### src/rtl/mem_port_arbiter.sv
`default_nettype none
// ============================================================================
// Module   : mem_port_arbiter
// Purpose  : Shares one memory port between instruction fetch (IF) and the
//            data unit (DU). DU has priority, and a starvation counter
//            guarantees that IF still makes progress.
// Revision : 1.0 - initial release
// ============================================================================
module mem_port_arbiter #(
  parameter int STARVE_LIMIT = 4
) (
  input  logic        clk,
  input  logic        rst,
  input  logic        flush,
  input  logic        if_access,
  input  logic [31:0] if_address,
  output logic        if_ready,
  output logic [31:0] if_rdata,
  input  logic        du_access,
  input  logic [31:0] du_address,
  input  logic [3:0]  du_sel,
  input  logic [31:0] du_wdata,
  input  logic        du_rw,
  output logic        du_ready,
  output logic [31:0] du_rdata,
  output logic        mem_access,
  output logic [31:0] mem_address,
  output logic [3:0]  mem_sel,
  output logic [31:0] mem_wdata,
  output logic        mem_rw,
  input  logic [31:0] mem_rdata,
  input  logic        mem_ready,
  output logic        grant_du,
  output logic        busy
);

  typedef enum logic [1:0] {
    IDLE   = 2'd0,
    GNT_IF = 2'd1,
    GNT_DU = 2'd2,
    DRAIN  = 2'd3
  } state_t;

  localparam logic [3:0] c_starve_limit = 4'(STARVE_LIMIT);

  state_t      r_state;
  logic [3:0]  r_starv_cnt;
  logic [31:0] r_mem_address;
  logic [3:0]  r_mem_sel;
  logic [31:0] r_mem_wdata;
  logic        r_mem_rw;

  logic w_if_ok;
  logic w_du_ok;

  assign w_if_ok = if_access & ~flush;
  assign w_du_ok = du_access & ~flush;

  always_ff @(posedge clk or posedge rst) begin
    if (rst) begin
      r_state       <= IDLE;
      r_starv_cnt   <= 4'd0;
      r_mem_address <= 32'd0;
      r_mem_sel     <= 4'd0;
      r_mem_wdata   <= 32'd0;
      r_mem_rw      <= 1'b0;
    end else begin
      case (r_state)
        IDLE: begin
          // A flush cycle never starts a transaction
          if (!flush) begin
            if (du_access && if_access && (r_starv_cnt == c_starve_limit)) begin
              r_state       <= GNT_IF;
              r_starv_cnt   <= 4'd0;
              r_mem_address <= if_address;
              r_mem_sel     <= 4'b1111;
              r_mem_wdata   <= 32'd0;
              r_mem_rw      <= 1'b0;
            end else if (du_access) begin
              r_state       <= GNT_DU;
              r_mem_address <= du_address;
              r_mem_sel     <= du_sel;
              r_mem_wdata   <= du_wdata;
              r_mem_rw      <= du_rw;
              if (!if_access)
                r_starv_cnt <= 4'd0;
              else if (r_starv_cnt != 4'hf)
                r_starv_cnt <= r_starv_cnt + 4'd1;
            end else if (if_access) begin
              r_state       <= GNT_IF;
              r_starv_cnt   <= 4'd0;
              r_mem_address <= if_address;
              r_mem_sel     <= 4'b1111;
              r_mem_wdata   <= 32'd0;
              r_mem_rw      <= 1'b0;
            end
          end
        end
        GNT_IF: begin
          if (mem_ready)
            r_state <= IDLE;
          else if (!w_if_ok)
            r_state <= DRAIN;
        end
        GNT_DU: begin
          if (mem_ready)
            r_state <= IDLE;
          else if (!w_du_ok)
            r_state <= DRAIN;
        end
        DRAIN: begin
          // Orphaned transaction: wait for memory, tell nobody
          if (mem_ready)
            r_state <= IDLE;
        end
        default: r_state <= IDLE;
      endcase
    end
  end

  assign mem_access  = (r_state != IDLE);
  assign busy        = (r_state != IDLE);
  assign grant_du    = (r_state == GNT_DU);
  assign mem_address = r_mem_address;
  assign mem_sel     = r_mem_sel;
  assign mem_wdata   = r_mem_wdata;
  assign mem_rw      = r_mem_rw;

  assign if_ready = (r_state == GNT_IF) & mem_ready & w_if_ok;
  assign du_ready = (r_state == GNT_DU) & mem_ready & w_du_ok;
  assign if_rdata = mem_rdata;
  assign du_rdata = mem_rdata;

endmodule
`default_nettype wire

### config.mk
export PLATFORM = asap7
export DESIGN_NAME = mem_port_arbiter
export DESIGN_NICKNAME = d
export VERILOG_FILES = /design/src/rtl/mem_port_arbiter.sv
export SDC_FILE = /design/constraint.sdc
export NUM_CORES = 1
export LEC_CHECK = 0
export ABC_AREA = 0
export BUFFER_PORTS_ARGS = -buffer_cell BUFx4_ASAP7_75t_R
export CORE_UTILIZATION = 30
export CORNER = BC
export DETAILED_ROUTE_END_ITERATION = 6
export SKIP_CTS_REPAIR_TIMING = 1
export SYNTH_ARGS = -nofsm -noshare
export SYNTH_HDL_FRONTEND = slang
export SYNTH_SLANG_ARGS = --single-unit
### constraint.sdc
# times in ps, capacitances in fF
create_clock -name clk -period 160 [get_ports clk]
set_input_delay 8 -clock clk [delete_from_list [all_inputs] [get_ports clk]]
set_output_delay 8 -clock clk [all_outputs]
set_load 5 [all_outputs]
# Word level (Yosys, flattened, before mapping)
# Cells that the tools add are included.
[totals]
ff_bits = 75
out_inout_bits = 138
elab_cells = 60
in_bits = 139
[op_classes]
bitwise_logic = 7
muxes = 27
reduce_logical = 8
add_sub_neg = 1
eq_ne = 11
[op_table]
columns = ["operator", "count"]
rows = [
  ["$mux W32", 6],
  ["$mux W4", 8],
  ["$mux W2", 9],
  ["$ne A4 B4 Y1 const B", 2],
  ["$pmux W2 S4", 1],
  ["$and A1 B1 Y1", 6],
  ["$ne A3 B3 Y1 const B", 2],
  ["$reduce_and A5 Y1", 1],
  ["$add A4 B1 Y4 const B", 1],
  ["$eq A2 B2 Y1 const B", 2],
  ["$eq A4 B3 Y1 const B", 1],
  ["$ne A2 B2 Y1 const B", 2],
  ["$ne A4 B2 Y1 const B", 1],
  ["$reduce_and A4 Y1", 1],
  ["$mux W1", 3],
  ["$reduce_and A3 Y1", 1],
  ["$reduce_bool A3 Y1", 1],
  ["$eq A2 B1 Y1 const B", 1],
  ["$logic_and A1 B1 Y1", 2],
  ["$logic_not A2 Y1", 1],
  ["$reduce_bool A2 Y1", 1],
  ["$not A1 Y1", 1],
]

# Depth between registers and ports, before layout
# Gate-level depths: netlist (run 1).
[logic_depth]
ltp_word = 5
mapped_depth = 7
mapped_depth_nobuf = 5

# Worst setup path after synthesis (run 1)
# No wires, ideal clock.
[synth_timing]
path_kind = "reg-to-reg"
from = "register r_starv_cnt[2]"
to = "register r_mem_address[0] (netlist: mem_address[0])"
slack_ps = -14.2
required_ps = 145.3
synth_period_minus_slack_ps = 174.2
t_arrival_ps = 159.5
stages_incl_launch_ff = 6
path_cell_list = "DFFASRHQNx1 > INVx1 > BUFx2 > AND4x1 > AO221x1 > OA21x2"
[synth_between]
elab_chain_len = 4
word_cells_on_any_way = 5
[synth_lines]
columns = ["element", "line_no", "source"]
rows = [
  ["start, declared", "47", "logic [3:0] r_starv_cnt;"],
  ["start signal, assigned", "88", "r_starv_cnt <= r_starv_cnt + 4'd1;"],
  ["$eq A4 B3 Y1 *", "72", "if (du_access && if_access && (r_starv_cnt == c_starve_limit)) begin"],
  ["$logic_and A1 B1 Y1 *", "72", ""],
  ["$reduce_bool A3 Y1 (no line)", "-", ""],
  ["$reduce_and A3 Y1 (no line)", "-", ""],
  ["end signal, assigned", "75", "r_mem_address <= if_address;"],
  ["end signal, assigned", "81", "r_mem_address <= du_address;"],
  ["end signal, assigned", "92", "r_mem_address <= if_address;"],
  ["end, declared", "48", "logic [31:0] r_mem_address;"],
]
# Every way passes the cells marked *; elsewhere a longest branch is shown, timed or not.
# A chain may end at the register's enable or synchronous reset.

# Final worst setup path (run 1)
[layout_timing]
from = "register r_starv_cnt[0]"
to = "register r_mem_address[31] (netlist: mem_address[31])"
# Same word-level chain as after synthesis.

==> results, run 1 <==
- By startpoint and endpoint, the worst setup path is classified as flop to flop.
- The core area is 229.4 um^2.
- The commonest non-fill, non-tap cell in the layout is BUFx4.
- The antenna diode instance count is 0.
- The number of clock sinks seen by CTS is 75.
- For this design the static power due to leakage is 0.05847 uW.
- The later pin in the worst-skew pair is clocked with a latency of 48 ps.
- After detailed placement, the total cell area comes to 90.51 um^2.
- For this run, the number of Yosys warnings is 1.
- The post-route clock skew is 3.646 ps.
- The maximum fanout count along the critical path is 7.
- The initial core utilization is 0.3024.
- The maximum number of pins on one net before global-route repair is 28.
- Setup repair after global routing could not meet its margin everywhere.
- Of the cells placed in the final design, the portion with a size suffix greater than 1 is 0.5488.
- The via count normalized by instance count is 6.177.
- The class of the tightest hold or removal check is primary input to flop.
- In this run the count of I/O pins placed on the die edge is 277.
- The footprint of the flip-flops and latches is 28.43 um^2.
- The startpoint identified for the worst register-to-register timing path is r_starv_cnt[0].
- The data arrival time of the worst path is 212 ps.
- The top cell types in the final layout, fill and taps aside, are BUFx4, BUFx2, INVx1, DFFASRHQNx1, TIEHIx1.
- The x dimension of the die is 17.21 um.
- Clock-pin slew was measured on the worst setup and hold paths at 18 ps.
- The CTS tree is done.
- The clock tree root buffer cell is BUFx4.
- The floorplan has 56 rows.
- For hold timing, the worst endpoint is r_starv_cnt[2].
- The maximum resistive drop on vdd is 11.77 mV.
- The number of instances in the synthesized netlist is 538.
- Counting the fill cells in the layout gives 1214.
- The remaining max-slew budget at the tightest pin is 0.7112.
- The post-synthesis to final-layout area growth is 48.14%.
- The die outline area is 296.1 um^2.
- The detailed router's first-iteration violation count is 91.
- The flop and latch count out of synthesis is 75.
- The final count of hold timing violations came to 0.
- The sequential share of the synthesized area is 0.4097.
- The net count of the finished layout is 1006.
- The via count of the first global-routing pass is 5248.
- STA classifies the critical path endpoint as a flop.
- The reg2reg setup slack is -18 ps.
- Detailed placement ended at an HPWL of 1.337 mm.
- The total global routing track utilization is 0.07078.
- The number of DRC violations after detailed routing is 0.
- The number of max-slew violations in the final report is 0.
- The flow ran to the end, but the final reports show violations.
- The number of different library cells used by synthesis comes to 29.
- The first TritonRoute pass finished after 4 iterations.
- Setup violations remaining at the end of the flow were counted as 79.
- The max-capacitance violation count is 0.
- The average footprint of a synthesized cell is 0.1290 um^2.
- In this run, CTS created clock tree buffers numbering 9.
- The summed area of non-filler cells in the final layout is 102.8 um^2.
- The startpoint type of the worst setup path is a flop.
- The die span in y is 17.21 um.
- The number of nets with antenna violations after routing is 0.
- Input and output buffers added on the ports amount to 180.
- Summed over all layers, the global routing overflow is 0.
- The slew of the pin with the lowest slew margin is 92.42 ps.
- At the worst endpoint, the required time is 194 ps.
- The worst-case setup margin in the final layout is -18.03 ps.
- The beginning of the worst hold path is du_access.
- The clock tree synthesis step divided the H-tree into 3 levels.
- In this run the power density over the cells is 45570 nW/um^2.
- The routed layout has 6072 vias.
- In the final timing run, aggregate negative setup slack is -1109 ps.
- For the worst flop-to-flop path, the logic depth is 5.
- The capture point of the worst reg-to-reg path is mem_address[31].
- The power consumption is 4684 uW.
- The number of stages on the worst hold path is 3.
- Based on the critical path, the design can be clocked at up to 5617 MHz.
- The final clock period utilization by the worst path is 1.113.
- The wire length of the first global-routing pass is 2.686 mm.
- At the end of routability-driven placement, the weighted congestion stood at 0.5463.
- The worst path in the final design needs a cycle of 178.0 ps, including I/O delays and setup.
- After detailed routing, the average wire length per cell comes to 1.897 um.
- The mapped netlist covers 69.39 um^2.
- The final reports fail on setup timing.
- No sink is reached through more buffers than the 2 on the longest clock path.
- The area used by multi-input combinational logic is 28.94 um^2.
- The final routed wirelength across all metal layers is 1.865 mm.
## synth_stat cells (all sizes together)
cell,number,share of area
NAND3,2,0.0084
NOR2,8,0.010
TIEHI,1,0.00063
AO21,38,0.054
DFFASRHQN,75,0.41
AO221,33,0.069
AND5,1,0.0017
OR4,2,0.0029
AO32,5,0.0084
AND3,37,0.048
AND4,33,0.049
OR3,1,0.0013
BUF,107,0.12
INV,80,0.051
AND2,34,0.044
OA31,1,0.0032
AOI21,1,0.0017
OA211,1,0.0017
AOI22,5,0.011
OR2,2,0.0038
OA21,36,0.053
NAND2,35,0.044
## state kept, by name (all words and copies together) (netlist names)
name	flops
mem_sel	4
r_state	2
r_starv_cnt	4
mem_wdata	32
mem_address	32
mem_rw	1
## routing by layer
metal,wire length (um),global-route usage,vias to the layer above
M1,-,-,2325
M2,685,0.1525,3172
M3,900,0.1345,348
M4,135,0.02209,203
M5,142,0.03923,24
M6,2,0.001680,0
M7,0,0,-
## power breakdown
part | switching [uW] | internal, uW
logic | 1410 | 1430
registers | 191 | 1150
clock network | 259 | 244
## cell families after synthesis
family	after synthesis	synth area share
AND/OR/NAND/NOR	155	0.2129
flip-flops	75	0.4097
buffers and inverters	187	0.1752
other	1	0.0006304
AO/OA/AOI/OAI	120	0.2015
## worst max-delay path by stage
stage / slack (ps) / end / from
6_report: -18 / mem_address[31] / r_starv_cnt[0]
3_5_place_dp: -11 / mem_address[16] / r_starv_cnt[0]
3_3_place_gp: -11 / mem_address[21] / r_starv_cnt[0]
5_1_grt: -23 / du_ready / r_state[0]
4_1_cts: -28 / du_ready / r_state[0]
2_1_floorplan: -12 / mem_wdata[20] / r_starv_cnt[3]
## area by class of cell
| cell class | count | share of cell area |
|---|---|---|
| Tie cell | 75 | 0.03191 |
| Clock buffer | 12 | 0.01461 |
| Tap cell | 112 | 0.03177 |
| Timing Repair Buffer | 351 | 0.3264 |
| Multi-Input combinational cell | 275 | 0.2816 |
| Inverter | 80 | 0.03475 |
| Clock inverter | 3 | 0.002411 |
| Sequential cell | 75 | 0.2766 |
## critical path: stages, from the launching register on
cell and delay (ps):
DFFASRHQNx1 58, AND3x4 35, BUFx6f 17, AND4x1 22
AO221x1 16, OA21x2 16
## through the flow
stage | hold WS [ps] | utilization | cells | setup slack, ps
2_1_floorplan | 12.42 | - | 612 | -11.98
3_3_place_gp | 16.15 | 0.3945 | 842 | -10.58
3_5_place_dp | 16.15 | 0.3945 | 842 | -11.23
6_report | 1.327 | 0.4480 | 983 | -18.03
4_1_cts | -22.12 | 0.4021 | 857 | -27.83
5_1_grt | 0.2476 | 0.4480 | 983 | -22.84
Power figures use the tool's default switching activity.
==> inputs of run 2 (changes only) <==
==> constraint.sdc (replaced) <==
# times in ps, capacitances in fF
create_clock -name clk -period 160 [get_ports clk]
set_input_delay 32 -clock clk [delete_from_list [all_inputs] [get_ports clk]]
set_output_delay 32 -clock clk [all_outputs]
set_load 10 [all_outputs]
==> results, run 2 (synthesized netlist as in run 1, its figures left out) <==
- The average wire per cell in the routed design is 2.135 um (+13%).
- On the critical path, the stage with the largest delay is an instance of DFFASRHQNx1.
- The leakage power of the design is 0.06878 uW (+18%).
- The number of failing setup endpoints in the final timing report is 85 (+7.6%).
- The cell area power density is 56420 nW/um^2 (+24%).
- The critical path is of the flop to primary output type.
- The clock transition at the registers of the reported paths is 23 ps (+6 ps).
- The startpoint type of the worst setup path is a flop.
- The number of max-slew violations in the final report was 0 (unchanged).
- The final routed wirelength across all metal layers is 1.983 mm (+6.3%).
- The antenna diode instance count is 0 (unchanged).
- The final clock period utilization by the worst path is 1.263 (+0.1499).
- The number of nets in the layout is 952 (-5.4%).
- The class of the tightest hold or removal check is primary input to asynchronous set/reset pin.
- The routability-driven placement congestion ratio was 0.5530 (+1.2%).
- The number of iterations in the first detailed-routing pass is 4 (unchanged).
- The detailed router's first-iteration violation count was 109 (+20%).
- The wire length of the first global-routing pass was 2.713 mm (+1.0%).
- The die outline area is 296.1 um^2 (unchanged).
- The core area was 229.4 um^2 (unchanged).
- The clock tree buffer depth was 2 (unchanged).
- The layer flagged by global routing as most heavily used is M2.
- The CTS H-tree depth is 3 (unchanged).
- The total global routing track utilization is 0.07202 (+0.001236).
- The overflow left after global routing came to 0 (unchanged).
- The number of primary I/O pins came to 277 (unchanged).
- The insertion delay to the later sink of the worst-skew pair is 48 ps (about the same).
- The number of nets with antenna violations after routing is 0 (unchanged).
- The post-route clock skew is 3.570 ps (-0.07642 ps).
- The initial core utilization was 0.3024 (unchanged).
- The x dimension of the die was 17.21 um (unchanged).
- TritonCTS built the clock tree.
- The clock tree root buffer cell is BUFx4.
- The maximum clock rate is 4950 MHz (-12%).
- The maximum number of pins on one net before global-route repair came to 33 (+18%).
- The count of vias placed by the detailed router is 6103 (+0.51%).
- The M4 usage in global routing is 0.02170 (-0.0003922).
- Traced cell by cell, the critical path runs through BUFx3, INVx3, NOR2x2, AND4x2, BUFx6f.
- The reg2reg setup slack came to -35 ps (-17 ps).
- The number of DRC violations after detailed routing is 0 (unchanged).
- The number of clock buffers inserted by TritonCTS is 9 (unchanged).
- The final reports fail on setup timing.
- The data arrival time of the worst path is 170 ps (-42 ps).
- The fraction of M3 tracks used by global routing is 0.1315 (-0.003009).
- The count of input and output buffers came to 180 (unchanged).
- The worst-case setup margin in the final layout is -42.01 ps (-23.98 ps).
- The critical path's largest stage delay is 45 ps (-13 ps).
- The via count of the first global-routing pass was 5219 (-0.55%).
- The count of filler cells inserted in the layout was 1218 (+0.33%).
- The total cell area at the placement stage was 90.35 um^2 (-0.18%).
- The slew of the pin with the lowest slew margin is 67.79 ps (-24.63 ps).
- The maximum resistive drop on vdd is 13.84 mV (+18%).
- The final worst hold slack is 4.887 ps (+3.560 ps).
- Setup repair after global routing could not meet its margin everywhere.
- Leaving out fill and tap cells, the most frequent cell in the layout is BUFx4.
- In the layout the commonest cells are BUFx4, BUFx6f, DFFASRHQNx1, TIEHIx1, INVx1.
- The summed area of non-filler cells in the final layout is 106.1 um^2 (+3.2%).
- The worst setup slack before clock tree synthesis is -15.75 ps (-4.525 ps).
- The via count normalized by instance count is 6.569 (+6.4%).
- The final count of hold timing violations was 0 (unchanged).
- The global routing usage on M2 was 0.1528 (+0.0003549).
- The data required time of the critical path was 128 ps (-66 ps).
- The remaining max-slew budget at the tightest pin is 0.7882 (+0.07696).
- The minimum period implied by the final worst setup slack is 202.0 ps (+23.98 ps).
- The maximum fanout count along the critical path is 2 (-5).
- The max-capacitance violation count is 0 (unchanged).
- The detailed-placement wirelength estimate is 1.320 mm (-1.3%).
- The run finished, with violations left.
- From synthesis to final layout, the design area changed by 52.91%.
- The number of clock sinks seen by CTS is 75 (unchanged).
- The total number of placement rows was 56 (unchanged).
- The fraction of final layout cells with drive strength greater than 1 is 0.5532 (+0.004449).
- STA classifies the critical path endpoint as a primary output.
- The share of the core filled with cells was 0.4624 (+0.01443).
- The die span in y was 17.21 um (unchanged).
run 2: changes by cell type in the layout (fill, tap and decap cells not counted), sizes merged:
cell | before | now
AND3 | 37 | 38
BUF | 363 | 304
INV | 83 | 86
NAND3 | 2 | 3
run 2: final cells by class:
cell class	count	area, um^2	area share
Tie cell	75	3.281	0.03092
Clock inverter	6	0.4957	0.004672
Sequential cell	75	28.43	0.2680
Inverter	80	3.689	0.03477
Tap cell	112	3.266	0.03078
Clock buffer	9	0.9185	0.008657
Multi-Input combinational cell	277	30.63	0.2887
Timing Repair Buffer	295	35.39	0.3335
run 2: final timing paths:
path | from | to | cells after the start
max reg2reg | r_state[1] | mem_address[25] | 8
min in group clk | du_wdata[15] | mem_wdata[15] | 3
max in group asynchronous | rst | mem_wdata[4] | 4
max | r_state[0] | du_ready | 5
min | rst | mem_wdata[15] | 3
min reg2reg | mem_sel[0] | mem_sel[0] | 1
run 2: where the power goes:
part	leakage (uW)	switching, uW	internal (uW)
clock	0.00104	277	158
combinational	0.0591	2250	1980
sequential	0.00867	180	1150
run 2: stage by stage:
stage	setup TNS (ps)	total power, uW	cells
final	-2328	5986	929
after CTS	-1193	5022	854
after floorplan	-580.5	3903	612
after global routing	-2833	6154	929
after global placement	-901.3	4589	839
after detailed placement	-901.5	4587	839
run 2: metal layers:
metal | vias up | wire (um)
M1 | 2221 | -
M2 | 3267 | 743
M3 | 367 | 897
M4 | 205 | 145
M5 | 43 | 192
M6 | 0 | 4
M7 | - | 0
run 2: worst max-delay path, delay by kind of cell, from the launching register on:
kind,cells,cell delay [ps]
buffers and inverters,3,41
flip-flops,1,45
AND/OR/NAND/NOR,2,33
==> inputs of run 3 (changes only) <==
SETUP_SLACK_MARGIN = 5.0   (was unset)
==> results, run 3 (synthesized netlist as in run 1, its figures left out) <==
- The x dimension of the die is 17.21 um (unchanged).
- The maximum fanout count along the critical path is 2 (unchanged).
- The number of nets with antenna violations after routing is 0 (unchanged).
- The worst-case setup margin in the final layout is -39.89 ps (+2.111 ps).
- In this run the critical register-to-register path is launched from r_starv_cnt[3].
- The worst hold path passes through 3 cells.
- The summed area of non-filler cells in the final layout was 105.9 um^2 (-0.23%).
- The leakage power of the design came to 0.06785 uW (-1.4%).
- The overflow left after global routing came to 0 (unchanged).
- In the layout the commonest cells are BUFx4, BUFx6f, DFFASRHQNx1, TIEHIx1, BUFx3.
- The clock transition at the registers of the reported paths is 20 ps (-3 ps).
- The final routed wirelength across all metal layers is 1.963 mm (-1.0%).
- The total cell area at the placement stage was 90.12 um^2 (-0.26%).
- The routability-driven placement congestion ratio came to 0.5277 (-4.6%).
- The antenna diode instance count is 0 (unchanged).
- The M4 routed wirelength is 136 um (-6.2%).
- The data arrival time of the worst path is 168 ps (-2 ps).
- The CTS H-tree depth is 3 (unchanged).
- The clock tree buffer depth was 2 (unchanged).
- The die outline area is 296.1 um^2 (unchanged).
- The wire length of the first global-routing pass came to 2.689 mm (-0.88%).
- The number of iterations in the first detailed-routing pass came to 4 (unchanged).
- The max-capacitance violation count is 0 (unchanged).
- The number of cell instances on the worst register-to-register path is 7 (-1).
- STA classifies the critical path startpoint as a flop.
- The minimum period implied by the final worst setup slack is 199.9 ps (-2.111 ps).
- The slew of the pin with the lowest slew margin is 103.4 ps (+35.61 ps).
- The share of the core filled with cells is 0.4614 (-0.001081).
- The total routed wire length on the M2 layer is 721 um (-3.0%).
- The number of primary I/O pins is 277 (unchanged).
- The cell area power density is 56900 nW/um^2 (+0.86%).
- The detailed-placement wirelength estimate is 1.322 mm (+0.20%).
- The kind of end point of the critical path is a primary output.
- The final count of hold timing violations was 0 (unchanged).
- The maximum number of pins on one net before global-route repair was 44 (+33%).
- The number of DRC violations after detailed routing is 0 (unchanged).
- The amount of wire on M3 after detailed routing is 937 um (+4.5%).
- The area growth from synthesis to layout is 52.55%.
- The number of failing setup endpoints in the final timing report was 82 (-3.5%).
- The power consumption was 6023 uW (+0.62%).
- The end point of the most critical hold path is r_state[1].
- The total global routing track utilization came to 0.07128 (-0.0007417).
- The class of the tightest hold or removal check is primary input to flop.
- The worst setup slack before clock tree synthesis is -17.64 ps (-1.884 ps).
- The remaining max-slew budget at the tightest pin is 0.6769 (-0.1113).
- The startpoint identified for the worst hold timing path is mem_ready.
- The reg2reg setup slack is -30 ps (+4 ps).
- The maximum clock rate is 5003 MHz (+1.1%).
- The core area is 229.4 um^2 (unchanged).
- The start-to-end type of the worst setup path is flop to primary output.
- The post-route clock skew is 3.537 ps (-0.03243 ps).
- The initial core utilization is 0.3024 (unchanged).
- The via count normalized by instance count came to 6.394 (-2.7%).
- The fraction of final layout cells with drive strength greater than 1 is 0.5554 (+0.002177).
- The final clock period utilization by the worst path is 1.249 (-0.01320).
- Leaving out fill and tap cells, the most frequent cell in the layout is BUFx4.
- The number of clock sinks seen by CTS came to 75 (unchanged).
- The data required time of the critical path is 128 ps (about the same).
- The number of max-slew violations in the final report is 0 (unchanged).
- The total number of placement rows was 56 (unchanged).
- The count of vias placed by the detailed router was 5966 (-2.2%).
- The maximum resistive drop on vdd is 12.98 mV (-6.2%).
- The number of nets in the layout is 955 (+0.32%).
- The detailed router's first-iteration violation count is 106 (-2.8%).
- The via count of the first global-routing pass was 5132 (-1.7%).
- The flow ran to the end, but the final reports show violations.
- Setup repair after global routing could not meet its margin everywhere.
- The number of clock buffers inserted by TritonCTS is 9 (unchanged).
- The CTS tree is done.
- The count of input and output buffers came to 180 (unchanged).
- The average wire per cell in the routed design is 2.104 um (-1.4%).
- The clock tree root buffer cell is BUFx4.
- The final reports fail on setup timing.
- The capture point of the worst reg-to-reg path is mem_address[0].
- The insertion delay to the later sink of the worst-skew pair is 49 ps (about the same).
- The die span in y was 17.21 um (unchanged).
run 3: cell type report:
cell class                 count  area [um^2]
fill                        1216        123.6
timing repair buffer         299        34.93
multi-input combinational    276        30.03
sequential                    75        28.43
inverter                      80        3.805
tie                           75        3.281
tap                          112        3.266
clock buffer                  11        1.385
clock inverter                 5       0.7144
run 3: worst max path at each step:
stage / from / to / cells after the start
floorplan: r_starv_cnt[3] / mem_wdata[20] / 6
global placement: r_starv_cnt[0] / mem_address[0] / 4
detailed placement: r_starv_cnt[0] / mem_address[0] / 4
CTS: r_state[0] / du_ready / 5
global route: r_state[0] / du_ready / 5
finish: r_state[0] / du_ready / 5
run 3: through the flow:
step | cells | TNS (ps) | hold slack, ps
2_1_floorplan | 612 | -591.2 | 36.42
3_3_place_gp | 839 | -873.1 | 38.16
3_5_place_dp | 839 | -929.5 | 38.14
4_1_cts | 855 | -1404 | -7.231
5_1_grt | 933 | -2345 | 2.895
6_report | 933 | -1869 | 4.992
run 3: power by group:
part	switching (uW)	internal (uW)
registers	175	1150
clock network	291	243
logic	2220	1950
total	2680	3340
run 3: per-layer routing:
metal / track usage / part of all wire
M7: 0 / 0
M3: 0.1315 / 0.48
M2: 0.1526 / 0.37
M4: 0.02052 / 0.069
M6: 0.002939 / 0.0025
M5: 0.04667 / 0.083
run 3: critical path, cell delays in order, from the launching register on:
cell,delay [ps]
DFFASRHQNx1,45
BUFx3,17
INVx3,6
NOR2x2,7
AND4x2,25
BUFx6f,17
